<file path="src/rtl/gray_stream_codec_if.sv">
// Stream bundle for the Gray codec: upstream word/mode handshake and downstream result handshake.
interface gray_stream_codec_if #(
  parameter int unsigned WIDTH = 8
);
  logic             mode;
  logic             in_valid;
  logic             in_ready;
  logic [WIDTH-1:0] in_data;
  logic             out_valid;
  logic             out_ready;
  logic [WIDTH-1:0] out_data;
  logic             adj_err;

  // Source/sink side (drives words in, takes results out)
  modport master (
    output mode, in_valid, in_data, out_ready,
    input  in_ready, out_valid, out_data, adj_err
  );

  // Codec side
  modport slave (
    input  mode, in_valid, in_data, out_ready,
    output in_ready, out_valid, out_data, adj_err
  );
endinterface

</file>
<file path="src/rtl/gray_stream_codec.sv">
// Streaming Gray<->binary converter with a one-deep output register, Gray adjacency
// checking on decode words and a saturating violation counter.
module gray_stream_codec #(
  parameter int unsigned WIDTH = 8,
  parameter int unsigned CNT_W = 8
) (
  input  logic                 clk,
  input  logic                 rst_n,
  gray_stream_codec_if.slave   bus,
  input  logic                 clr_cnt,
  output logic [CNT_W-1:0]     err_cnt
);

  typedef enum logic {EMPTY, FULL} state_t;

  state_t             state_q, state_d;
  logic [WIDTH-1:0]   data_q;
  logic               err_q;
  logic [WIDTH-1:0]   prev_gray_q;
  logic               prev_vld_q;
  logic [CNT_W-1:0]   cnt_q;

  logic               accept;
  logic               consume;
  logic [WIDTH-1:0]   dec;
  logic [WIDTH-1:0]   enc;
  logic [WIDTH-1:0]   diff;
  logic               one_hot;
  logic               flag;

  assign bus.in_ready  = (state_q == EMPTY) || bus.out_ready;
  assign bus.out_valid = (state_q == FULL);
  assign bus.out_data  = data_q;
  assign bus.adj_err   = err_q;
  assign err_cnt       = cnt_q;

  assign accept  = bus.in_valid && bus.in_ready;
  assign consume = bus.out_valid && bus.out_ready;

  // Output register occupancy
  always_comb begin
    state_d = state_q;
    case (state_q)
      EMPTY:   if (accept) state_d = FULL;
      FULL:    if (consume && !accept) state_d = EMPTY;
      default: state_d = EMPTY;
    endcase
  end

  // Conversion and adjacency check; decode bit i is the XOR of input bits i..MSB
  always_comb begin
    dec = '0;
    for (int i = 0; i < int'(WIDTH); i++) begin
      dec[i] = ^(bus.in_data >> i);
    end
    enc     = bus.in_data ^ (bus.in_data >> 1);
    diff    = bus.in_data ^ prev_gray_q;
    one_hot = (diff != '0) && ((diff & (diff - WIDTH'(1))) == '0);
    flag    = !bus.mode && prev_vld_q && !one_hot;
  end

  always_ff @(posedge clk) begin
    if (!rst_n) begin
      state_q     <= EMPTY;
      data_q      <= '0;
      err_q       <= 1'b0;
      prev_gray_q <= '0;
      prev_vld_q  <= 1'b0;
      cnt_q       <= '0;
    end else begin
      state_q <= state_d;
      if (accept) begin
        data_q <= bus.mode ? enc : dec;
        err_q  <= flag;
        // An encode word breaks the Gray sequence, so the next decode word is not checked
        if (bus.mode) begin
          prev_vld_q <= 1'b0;
        end else begin
          prev_gray_q <= bus.in_data;
          prev_vld_q  <= 1'b1;
        end
      end
      if (clr_cnt) begin
        cnt_q <= '0;
      end else if (accept && flag && (cnt_q != '1)) begin
        cnt_q <= cnt_q + CNT_W'(1);
      end
    end
  end

endmodule
</file>
<file path="src/flat_wrapper.sv">
// flat-port wrapper written by rule: the top's interface ports become plain ports
module gray_stream_codec_flat 
#(
  parameter int unsigned WIDTH = 8,
  parameter int unsigned CNT_W = 8
)
  (clk, rst_n, clr_cnt, err_cnt, bus_mode, bus_in_valid, bus_in_data, bus_out_ready, bus_in_ready, bus_out_valid, bus_out_data, bus_adj_err);
  gray_stream_codec_if #(.WIDTH(WIDTH)) bus_i ();
  input  logic clk;
  input  logic rst_n;
  input  logic clr_cnt;
  output logic [CNT_W-1:0] err_cnt;
  input wire logic [$bits(bus_i.mode)-1:0] bus_mode;
  input wire logic [$bits(bus_i.in_valid)-1:0] bus_in_valid;
  input wire logic [$bits(bus_i.in_data)-1:0] bus_in_data;
  input wire logic [$bits(bus_i.out_ready)-1:0] bus_out_ready;
  output wire logic [$bits(bus_i.in_ready)-1:0] bus_in_ready;
  output wire logic [$bits(bus_i.out_valid)-1:0] bus_out_valid;
  output wire logic [$bits(bus_i.out_data)-1:0] bus_out_data;
  output wire logic [$bits(bus_i.adj_err)-1:0] bus_adj_err;
  assign bus_i.mode = bus_mode;
  assign bus_i.in_valid = bus_in_valid;
  assign bus_i.in_data = bus_in_data;
  assign bus_i.out_ready = bus_out_ready;
  assign bus_in_ready = bus_i.in_ready;
  assign bus_out_valid = bus_i.out_valid;
  assign bus_out_data = bus_i.out_data;
  assign bus_adj_err = bus_i.adj_err;
  gray_stream_codec #(.WIDTH(WIDTH), .CNT_W(CNT_W)) u_core (.clk(clk), .rst_n(rst_n), .bus(bus_i), .clr_cnt(clr_cnt), .err_cnt(err_cnt));
endmodule
</file>
<file path="config.mk">
export PLATFORM = ihp-sg13g2
export DESIGN_NAME = gray_stream_codec_flat
export DESIGN_NICKNAME = d
export VERILOG_FILES = /design/src/rtl/gray_stream_codec_if.sv /design/src/rtl/gray_stream_codec.sv /design/src/flat_wrapper.sv
export SDC_FILE = /design/constraint.sdc
export NUM_CORES = 1
export LEC_CHECK = 0
export BUFFER_PORTS_ARGS = -buffer_cell sg13g2_buf_2
export CORE_AREA = 18 18 93 103
export DETAILED_ROUTE_END_ITERATION = 16
export DIE_AREA = 0 0 111 121
export PLACE_DENSITY = 0.74
export SYNTH_ARGS = -nofsm -noshare
export SYNTH_HDL_FRONTEND = slang
export SYNTH_SLANG_ARGS = --single-unit
</file>
<file path="constraint.sdc">
create_clock -name clk -period 1.35 [get_ports clk]
set_input_delay 0.0675 -clock clk [delete_from_list [all_inputs] [get_ports clk]]
set_output_delay 0.0675 -clock clk [all_outputs]
set_load 0.05 [all_outputs]
</file>
==> results of run 1 <==
-- placed cells by master, fill, tap and decap left out, types with 2 or more instances in the layout --
cell type  count
nor3_1         3
buf_1         12
xor2_1        13
a21oi_1       19
a22oi_1        2
dfrbpq_2       2
xnor2_1       12
o21ai_1       15
dfrbpq_1      25
nor2_1        16
and3_1         3
mux2_1         4
nand2_1       21
a221oi_1       3
buf_4          5
nand4_1        2
nand3b_1       2
inv_1          8
and2_1        11
nor2b_1        3
tiehi         27
buf_2         34
nand2b_1       9
-- worst register-to-register path: cells and delay by family (launching register included) --
family / cells / stage delay (ns)
AO/OA/AOI/OAI: 2 / 0.22
XOR/XNOR: 1 / 0.12
buffers and inverters: 1 / 0.14
flip-flops: 1 / 0.20
multiplexers: 2 / 0.36
AND/OR/NAND/NOR: 1 / 0.15
-- routing by layer --
| layer | routed length (um) | vias up | track usage (%) |
|---|---|---|---|
| Metal1 | - | 774 | - |
| Metal2 | 2820 | 568 | 14.9 |
| Metal3 | 2050 | 16 | 7.76 |
| Metal4 | 73 | 0 | 0 |
| Metal5 | 0 | - | 0 |
-- power by group through the flow --
| stage | logic (mW) | clock network [mW] | registers (mW) |
|---|---|---|---|
| global route | 0.285 | 0.354 | 1.13 |
| detailed placement | 0.257 | 0 | 1.15 |
| global placement | 0.254 | 0 | 1.15 |
| CTS | 0.257 | 0.322 | 1.13 |
| finish | 0.259 | 0.309 | 1.13 |
| floorplan | 0.147 | 0 | 1.18 |
-- worst paths after layout --
check	cells past startpoint	to	start
worst max-delay path	7	u_core.err_cnt[3]	u_core.prev_gray_q[2]
worst min register to register	2	u_core.bus.adj_err	u_core.bus.adj_err
worst min-delay path	3	u_core.bus.out_valid	rst_n
worst max register to register	7	u_core.err_cnt[3]	u_core.prev_gray_q[2]
-- area by class of cell --
class                      count  area share, %
clock buffer                   5           2.03
clock inverter                 1          0.153
inverter                       7           1.07
multi-input combinational    148           43.0
sequential                    27           37.2
tie                           27           5.49
timing repair buffer          46           11.1
-- cell usage after synthesis (2+ instances only) --
master	n	area, um^2
a22oi_1	2	21.7
o21ai_1	15	136
mux2_1	4	72.6
and2_1	11	99.8
a21oi_1	20	181
xnor2_1	12	174
inv_1	7	38.1
nand4_1	2	21.8
nor2b_1	3	27.2
buf_1	4	29.0
nand2_1	21	152
nor2_1	16	116
and3_1	3	38.1
a221oi_1	3	43.5
nand2b_1	9	81.6
nor3_1	3	27.2
xor2_1	13	189
dfrbpq_1	27	1320
nand3b_1	2	25.4
-- sequential cells by signal, indices dropped and copies added (netlist names) --
register              flops
u_core.prev_gray_q        8
u_core.err_cnt            8
u_core.bus.adj_err        1
u_core.bus.out_data       8
u_core.bus.out_valid      1
u_core.prev_vld_q         1
-- logic make-up (layout without fill, tap and decap cells) --
family                 Yosys count  in the layout  synth area share, %
AO/OA/AOI/OAI                   41             41                 13.5
other                            1             27                0.247
buffers and inverters           12             59                 2.60
multiplexers                     5              5                 3.15
XOR/XNOR                        25             25                 12.4
AND/OR/NAND/NOR                 77             77                 23.1
flip-flops                      27             27                 45.1
-- per-stage QoR --
step | hold WS [ns] | setup WS [ns] | instances
floorplan | 0.152 | 0.0394 | 214
global placement | 0.251 | 0.0225 | 254
detailed placement | 0.249 | 0.0126 | 254
CTS | 0.0365 | 0.00392 | 260
global route | 0.0302 | -0.0214 | 261
finish | 0.0463 | 0.0578 | 261
-- what timing repair did --
item                       4_1_cts  5_1_grt
setup endpoints to repair        4        8
resized for setup                1        3
pin swaps                        0        5
setup buffers                    0        1
==> impl_results.md, run 1 <==
- Power Density: 477 mW/mm^2
- RD Place Congestion: 0.455
- DR vias: 1,358
- Clock buffer depth: 2
- Clock transition at path regs: 0.05 ns
- Chip height: 121 um
- Row count: 22
- RSZ-0062 raised after global routing: yes
- First-pass GRT wire length: 7.86 mm
- Die width: 111 um
- Total Power: 1.70 mW
- Die ar.: 0.0134 mm^2
- Critical path launch point type: flop
- Largest net degree at the start of global routing: 9
- Mean Syn Cell Area: 15.6 um^2
- Drt total wl: 4.94 mm
- Vias per cell: 5.20
- Initial Util: 47.4%
- Fin Setup TNS: 0 ns
- Clock power share: 18.2%
- CP peak stage delay: 0.22 ns
- CP max FO: 6
- CP Class: flop to flop
- Static leakage: 178 nW
- Post-Route Skew: 0.00555 ns
- Crit-path leading delay family: multiplexers
- Slew HR: 91.9%
- Root Buffer: buf_4
- Antenna cells: 0
- Fill count: 357
- Max-fanout violation count: 0
- Total GRT Usage: 5.40%
- Worst path slowest cell: mux2_2
- Max Clock Freq: 0.774 GHz
- Core Area: 0.00619 mm^2
- Synth-to-layout area growth: 21.6%
- Final period util: 95.7%
- Tmin final: 1.29 ns
- Multi-input logic area: 0.00153 mm^2
- CP Buf/Inv Count: 1
- Slew @ Worst Pin: 0.202 ns
- Final hold vios: 0
- Outcome: complete, no violations
- Wirelength per Cell: 18.9 um
- # port buffers: 32
- Number of global-route vias before repair: 1,388
- Register area: 0.00133 mm^2
- Share of cells above drive strength 1: 17.2%
- 1st-iter DRT viols: 39
- Crit path arrival time: 1.38 ns
- Layout Nets: 276
- Mapped Cells: 188
- Crit end category: flop
- Peak supply drop: 3.02 mV
- Final instance area: 0.00357 mm^2
- Post-synthesis sequential area ratio: 45.1%
- Logic gate share of total power: 15.2%
- P_int: 1.36 mW
- Final ANT Viol Nets: 0
- Switching power total: 0.342 mW
- Crit path cell chain: xor2_1 -> nor3_2 -> mux2_2 -> a221oi_1 -> buf_2 -> o21ai_1 -> mux2_1
- Hold crit path type: input pin to flop
- Post-DP Area: 0.00347 mm^2
- Max-cap viol count: 0
- Gr ovfl total: 0
- Seq pwr share: 66.6%
- Switch share: 20.1%
- Initial antenna violation count: 0
- Count of cell types in the netlist: 30
- Count of boundary I/O pins: 33
- Core Util, Final: 57.7%
- Pre-antenna DRT Iters: 4
- Drt drc: 0
- Synthesis-stage register bit count: 27
- Final slew viol count: 0
- Synth Flop Type: dfrbpq_1
- Tap cells: 0
- Req. time, crit path: 1.43 ns
- Clk Latency, worst-skew pair: 0.20 ns
- CTS tree: built
- Ys Warns: 1
- Setup-failing EPs final: 0
- Mapped cell area: 0.00293 mm^2
- CTS buffer count: 5
- Flop-to-flop setup slack: 0.06 ns
- Hold_buf cts: 0
- Sink Count: 27
- CTS H-tree depth: 2
- HPWL Detailed: 4.04 mm
Power figures use the tool's default switching activity.
==> run 2, diff against run 1 <==
--- a/config.mk
+++ b/config.mk
@@ -6,10 +6,11 @@
 export NUM_CORES = 1
 export LEC_CHECK = 0
 export BUFFER_PORTS_ARGS = -buffer_cell sg13g2_buf_2
-export CORE_AREA = 18 18 93 103
+export CORE_AREA = 18 18 108 89
 export DETAILED_ROUTE_END_ITERATION = 16
-export DIE_AREA = 0 0 111 121
-export PLACE_DENSITY = 0.74
+export DIE_AREA = 0 0 126 107
+export HOLD_SLACK_MARGIN = 0.03
+export PLACE_DENSITY = 0.75
 export SYNTH_ARGS = -nofsm -noshare
 export SYNTH_HDL_FRONTEND = slang
 export SYNTH_SLANG_ARGS = --single-unit
==> impl_results.md, run 2 (synthesis results as in run 1) <==
- Outcome: complete, no violations (unchanged)
- CP max FO: 4 (was 6)
- Critical hold path startpoint: rst_n (unchanged)
- Flop-to-flop setup slack: 0.02 ns (was 0.06 ns)
- Wirelength per Cell: 19.5 um (was 18.9 um)
- Pre-CTS setup slack: 0.00775 ns (was 0.0126 ns)
- R2R cell count: 8 (was 7)
- Tmin final: 1.33 ns (was 1.29 ns)
- Final hold vios: 0 (unchanged)
- Count of boundary I/O pins: 33 (unchanged)
- Crit end category: flop (unchanged)
- Pre-antenna DRT Iters: 4 (unchanged)
- Dpl cells: 255 (was 254)
- Chip height: 107 um (was 121 um)
- Drt total wl: 5.39 mm (was 4.94 mm)
- Total Power: 1.73 mW (was 1.70 mW)
- Tap cells: 0 (unchanged)
- Antenna cells: 0 (unchanged)
- Clock transition at path regs: 0.05 ns (about the same)
- Hold crit path type: input pin to flop (unchanged)
- Setup-failing EPs final: 0 (unchanged)
- Post-Route Skew: 0.00707 ns (was 0.00555 ns)
- Root Buffer: buf_4 (unchanged)
- Hold_buf cts: 0 (unchanged)
- # port buffers: 32 (unchanged)
- Max-cap viol count: 0 (unchanged)
- Most common cell after layout, fill and taps aside: buf_2 (unchanged)
- Worst R2R Start: u_core.prev_gray_q[2] (unchanged)
- Slew @ Worst Pin: 0.235 ns (was 0.202 ns)
- 1st-iter DRT viols: 62 (was 39)
- Fill count: 354 (was 357)
- Multi-input logic area: 0.00156 mm^2 (was 0.00153 mm^2)
- Non-Filler Instances: 277 (was 261)
- RSZ-0062 raised after global routing: yes (unchanged)
- Share of cells above drive strength 1: 18.4% (was 17.2%)
- Core Util, Final: 60.8% (was 57.7%)
- Clock buffer depth: 2 (unchanged)
- Number of global-route vias before repair: 1,478 (was 1,388)
- Worst Setup Slack, final: 0.0229 ns (was 0.0578 ns)
- Initial Util: 48.0% (was 47.4%)
- First-pass GRT wire length: 8.74 mm (was 7.86 mm)
- Largest net degree at the start of global routing: 9 (unchanged)
- Drt drc: 0 (unchanged)
- RD Place Congestion: 0.455 (about the same)
- Final ANT Viol Nets: 0 (unchanged)
- Register area: 0.00133 mm^2 (unchanged)
- CP Class: flop to flop (unchanged)
- Slew HR: 90.6% (was 91.9%)
- Clk Latency, worst-skew pair: 0.20 ns (about the same)
- Die width: 126 um (was 111 um)
- Critical path launch point type: flop (unchanged)
- Max-fanout violation count: 0 (unchanged)
- Total GRT Usage: 5.78% (was 5.40%)
- Sink Count: 27 (unchanged)
- Req. time, crit path: 1.43 ns (about the same)
- Core Area: 0.00611 mm^2 (was 0.00619 mm^2)
- FF-to-FF End: u_core.err_cnt[6] (was u_core.err_cnt[3])
- Initial antenna violation count: 0 (unchanged)
- Synth-to-layout area growth: 26.5% (was 21.6%)
- CTS H-tree depth: 2 (unchanged)
- Layout Nets: 292 (was 276)
- CTS buffer count: 5 (unchanged)
- Die ar.: 0.0135 mm^2 (was 0.0134 mm^2)
- CTS tree: built (unchanged)
- Peak supply drop: 3.77 mV (was 3.02 mV)
- Final slew viol count: 0 (unchanged)
- HPWL Detailed: 4.17 mm (was 4.04 mm)
- Crit path arrival time: 1.40 ns (was 1.38 ns)
- Final period util: 98.3% (was 95.7%)
- Row count: 18 (was 22)
- Power Density: 466 mW/mm^2 (was 477 mW/mm^2)
- Vias per cell: 5.22 (was 5.20)
- DR vias: 1,447 (was 1,358)
- Hold Path Stages: 2 (was 3)
- Gr ovfl total: 0 (unchanged)
- Static leakage: 161 nW (was 178 nW)
- Max Clock Freq: 0.754 GHz (was 0.774 GHz)
- Hold endpoint: u_core.bus.out_data[2] (was u_core.bus.out_valid)
- Most frequent cells in the layout: buf_2 (35), buf_1 (27), tiehi (27), dfrbpq_1 (25), nand2_1 (20) (was buf_2 (34), tiehi (27), dfrbpq_1 (25), nand2_1 (21), a21oi_1 (19))
## run 2: cell count changes in the layout (fill, tap and decap cells not counted)
cell	delta
a21oi_1	-1
a21oi_2	+1
and4_1	-1
and4_2	+1
buf_1	+15
buf_2	+1
nand2_1	-1
nand2_2	+1
nor2_1	-1
nor2_2	+1
nor4_1	-1
nor4_2	+1
## run 2: worst max-delay path by stage
stage | start | endpoint | slack [ns] | cells after the start
final | u_core.prev_gray_q[2] | u_core.err_cnt[6] | 0.02 | 8
after global routing | u_core.prev_gray_q[2] | u_core.err_cnt[6] | -0.02 | 8
after CTS | u_core.prev_gray_q[2] | u_core.err_cnt[6] | 0.003 | 6
after detailed placement | u_core.prev_gray_q[2] | u_core.err_cnt[2] | 0.008 | 7
after global placement | u_core.prev_gray_q[1] | u_core.err_cnt[2] | 0.03 | 7
after floorplan | u_core.prev_gray_q[1] | u_core.err_cnt[1] | 0.04 | 6
## run 2: layer usage
metal | up-vias | share of wire, % | track usage [%] | routed length (um)
Metal4 | 0 | 0.87 | 0 | 47
Metal5 | - | 0 | 0 | 0
Metal1 | 808 | - | - | -
Metal3 | 16 | 43 | 8.95 | 2340
Metal2 | 623 | 56 | 15.1 | 3010
## run 2: per-stage QoR
stage / hold WS (ns) / area [um^2] / setup TNS, ns
final: 0.0503 / 3710 / 0
after global routing: 0.0404 / 3710 / -0.0565
after CTS: 0.0435 / 3560 / 0
after detailed placement: 0.252 / 3480 / 0
after global placement: 0.257 / 3480 / 0
after floorplan: 0.152 / 3120 / 0
## run 2: worst max-delay path, cell delays in order, from the launching register on
cell and delay, ns:
dfrbpq_2 0.20, xor2_1 0.12, nor3_2 0.15, mux2_2 0.22, buf_1 0.08, a221oi_1 0.13
buf_2 0.12, or3_1 0.08, and3_1 0.11
## run 2: layout make-up
class                   instances  share of cell area, %
clock inverters                 1                  0.147
inverters                       7                   1.03
flip-flops and latches         27                   35.7
tie cells                      27                   5.28
multi-input cells             148                   42.0
repair buffers                 62                   13.8
clock buffers                   5                   1.96
## run 2: what timing repair did
item	in CTS	in global routing
endpoints found under the setup margin	4	9
hold endpoints to repair	0	0
gates resized for setup	1	9
pin swaps	0	11
setup buffers	0	16
## run 2: where the power goes
group	total, mW	switching, mW	internal, mW
Sequential	1.13	0.0119	1.12
Clock	0.310	0.170	0.139
Combinational	0.286	0.174	0.112
==> run 3, diff against run 2 <==
--- a/config.mk
+++ b/config.mk
@@ -5,12 +5,12 @@
 export SDC_FILE = /design/constraint.sdc
 export NUM_CORES = 1
 export LEC_CHECK = 0
-export BUFFER_PORTS_ARGS = -buffer_cell sg13g2_buf_2
-export CORE_AREA = 18 18 108 89
+export CORE_AREA = 18 18 82 116
 export DETAILED_ROUTE_END_ITERATION = 16
-export DIE_AREA = 0 0 126 107
+export DIE_AREA = 0 0 100 134
+export DONT_BUFFER_PORTS = 1
 export HOLD_SLACK_MARGIN = 0.03
-export PLACE_DENSITY = 0.75
+export PLACE_DENSITY = 0.68
 export SYNTH_ARGS = -nofsm -noshare
 export SYNTH_HDL_FRONTEND = slang
 export SYNTH_SLANG_ARGS = --single-unit
==> impl_results.md, run 3 (synthesis results as in run 1) <==
- CTS buffer count: 5 (unchanged)
- CTS tree: built (unchanged)
- Routed wl Metal4: 226 um (was 47 um)
- DR vias: 1,421 (was 1,447)
- Vias per cell: 5.73 (was 5.22)
- Clock transition at path regs: 0.05 ns (about the same)
- Row count: 25 (was 18)
- Final slew viol count: 0 (unchanged)
- Core Area: 0.00599 mm^2 (was 0.00611 mm^2)
- Req. time, crit path: 1.41 ns (was 1.43 ns)
- Clock power share: 17.9% (about the same)
- Crit end category: flop (unchanged)
- Wirelength per Cell: 22.7 um (was 19.5 um)
- RD Place Congestion: 0.484 (was 0.455)
- Tap cells: 0 (unchanged)
- CP Class: flop to flop (unchanged)
- P_int: 1.36 mW (was 1.37 mW)
- Largest net degree at the start of global routing: 10 (was 9)
- Clk Latency, worst-skew pair: 0.19 ns (was 0.20 ns)
- Count of boundary I/O pins: 33 (unchanged)
- Root Buffer: buf_4 (unchanged)
- Static leakage: 169 nW (was 161 nW)
- Number of global-route vias before repair: 1,387 (was 1,478)
- Most frequent cells in the layout: tiehi (27), dfrbpq_1 (26), nand2_1 (21), buf_1 (20), a21oi_1 (18) (was buf_2 (35), buf_1 (27), tiehi (27), dfrbpq_1 (25), nand2_1 (20))
- Gr ovfl total: 0 (unchanged)
- Pre-antenna DRT Iters: 4 (unchanged)
- Switching power total: 0.325 mW (was 0.356 mW)
- Clock buffer depth: 2 (unchanged)
- Slew HR: 88.5% (was 90.6%)
- Share of cells above drive strength 1: 6.05% (was 18.4%)
- Final ANT Viol Nets: 0 (unchanged)
- Worst Setup Slack, final: -0.0333 ns (was 0.0229 ns)
- Worst hold margin: 0.0642 ns (was 0.0503 ns)
- Max Clock Freq: 0.723 GHz (was 0.754 GHz)
- First-pass GRT wire length: 8.91 mm (was 8.74 mm)
- Fill count: 336 (was 354)
- Critical path launch point type: flop (unchanged)
- Chip height: 134 um (was 107 um)
- WL Metal3: 1.94 mm (was 2.34 mm)
- RSZ-0062 raised after global routing: yes (unchanged)
- Metal2 wire length: 3.43 mm (was 3.01 mm)
- CP max FO: 3 (was 4)
- Setup-failing EPs final: 1 (was 0)
- Max-fanout violation count: 0 (unchanged)
- Logic gate share of total power: 12.5% (was 16.5%)
- Initial antenna violation count: 0 (unchanged)
- Pre-CTS setup slack: -0.0237 ns (was 0.00775 ns)
- Final period util: 102% (was 98.3%)
- Die width: 100 um (was 126 um)
- Die ar.: 0.0134 mm^2 (was 0.0135 mm^2)
- Outcome: complete, but fails checks (was complete, no violations)
- Peak supply drop: 4.05 mV (was 3.77 mV)
- Most common cell after layout, fill and taps aside: tiehi (was buf_2)
- Power Density: 478 mW/mm^2 (was 466 mW/mm^2)
- Total GRT Usage: 6.30% (was 5.78%)
- Post-Route Skew: 0.00426 ns (was 0.00707 ns)
- CTS H-tree depth: 2 (unchanged)
- Synth-to-layout area growth: 19.9% (was 26.5%)
- Slew @ Worst Pin: 0.289 ns (was 0.235 ns)
- Switch share: 19.3% (was 20.6%)
- Hold crit path type: input pin to flop (unchanged)
- Max-cap viol count: 0 (unchanged)
- 1st-iter DRT viols: 125 (was 62)
- Initial Util: 49.0% (was 48.0%)
- HPWL Detailed: 4.34 mm (was 4.17 mm)
- Layout Nets: 263 (was 292)
- Final hold vios: 0 (unchanged)
- Tmin final: 1.38 ns (was 1.33 ns)
- Drt drc: 0 (unchanged)
- Failing checks: setup timing
- Crit path arrival time: 1.44 ns (was 1.40 ns)
- Seq pwr share: 69.6% (was 65.6%)
- # port buffers: 0 (was 32)
- Sink Count: 27 (unchanged)
- Drt total wl: 5.62 mm (was 5.39 mm)
- Antenna cells: 0 (unchanged)
run 3: cell count changes in the layout (fill, tap and decap cells not counted), sizes merged:
cell | before | now
buf | 67 | 28
dlygate4sd3 | 0 | 10
run 3: path summary, 6_finish.rpt:
path / depth (start not counted) / end / slack (ns) / from
max: 7 / u_core.err_cnt[7] / -0.03 / u_core.prev_gray_q[2]
max reg2reg: 7 / u_core.err_cnt[7] / -0.03 / u_core.prev_gray_q[2]
min: 2 / u_core.err_cnt[6] / 0.06 / clr_cnt
min reg2reg: 2 / u_core.prev_gray_q[7] / 0.31 / u_core.prev_gray_q[7]
run 3: power by group through the flow:
stage	clock, mW	sequential [mW]	combinational [mW]
after global placement	0	1.19	0.176
after global routing	0.353	1.17	0.233
final	0.301	1.17	0.211
after floorplan	0	1.18	0.147
after detailed placement	0	1.19	0.180
after CTS	0.317	1.17	0.205
run 3: stage by stage:
stage / utilization (%) / setup TNS [ns] / std cells / total power [mW] / area, um^2
5_1_grt: 58.8 / -0.435 / 248 / 1.76 / 3520
2_1_floorplan: - / 0 / 214 / 1.33 / 3120
6_report: 58.8 / -0.0333 / 248 / 1.68 / 3520
4_1_cts: 58.5 / 0 / 248 / 1.69 / 3500
3_5_place_dp: 54.1 / -0.0240 / 230 / 1.37 / 3240
3_3_place_gp: 54.1 / 0 / 230 / 1.36 / 3240
run 3: final cells by class:
type | count | area [um^2] | area share, %
timing repair buffer | 33 | 336 | 9.54
inverter | 7 | 38.1 | 1.08
clock inverter | 1 | 5.44 | 0.155
sequential | 27 | 1320 | 37.6
clock buffer | 5 | 72.6 | 2.06
multi-input combinational | 148 | 1550 | 43.9
tie | 27 | 196 | 5.57
run 3: critical path, stage by stage (launching register included):
cell and delay (ns):
dfrbpq_1 0.19, xor2_1 0.13, nor3_2 0.15, mux2_2 0.22, a221oi_1 0.24, buf_2 0.15, o21ai_1 0.07, a21oi_1 0.09
run 3: layer usage:
| layer | vias up | share of wire (%) | GRT usage (%) |
|---|---|---|---|
| Metal1 | 752 | - | - |
| Metal4 | 2 | 4.0 | 0.215 |
| Metal5 | - | 0.41 | 0 |
| Metal2 | 619 | 61 | 18.6 |
| Metal3 | 48 | 35 | 7.55 |
run 3: what timing repair did:
| item | 4_1_cts | 5_1_grt |
|---|---|---|
| setup endpoints to repair | 6 | 9 |
| hold buffers | 10 | 0 |
| resized for setup | 2 | 4 |
| hold endpoints to repair | 12 | 0 |
| setup buffers | 2 | 0 |
| pin swaps | 3 | 8 |
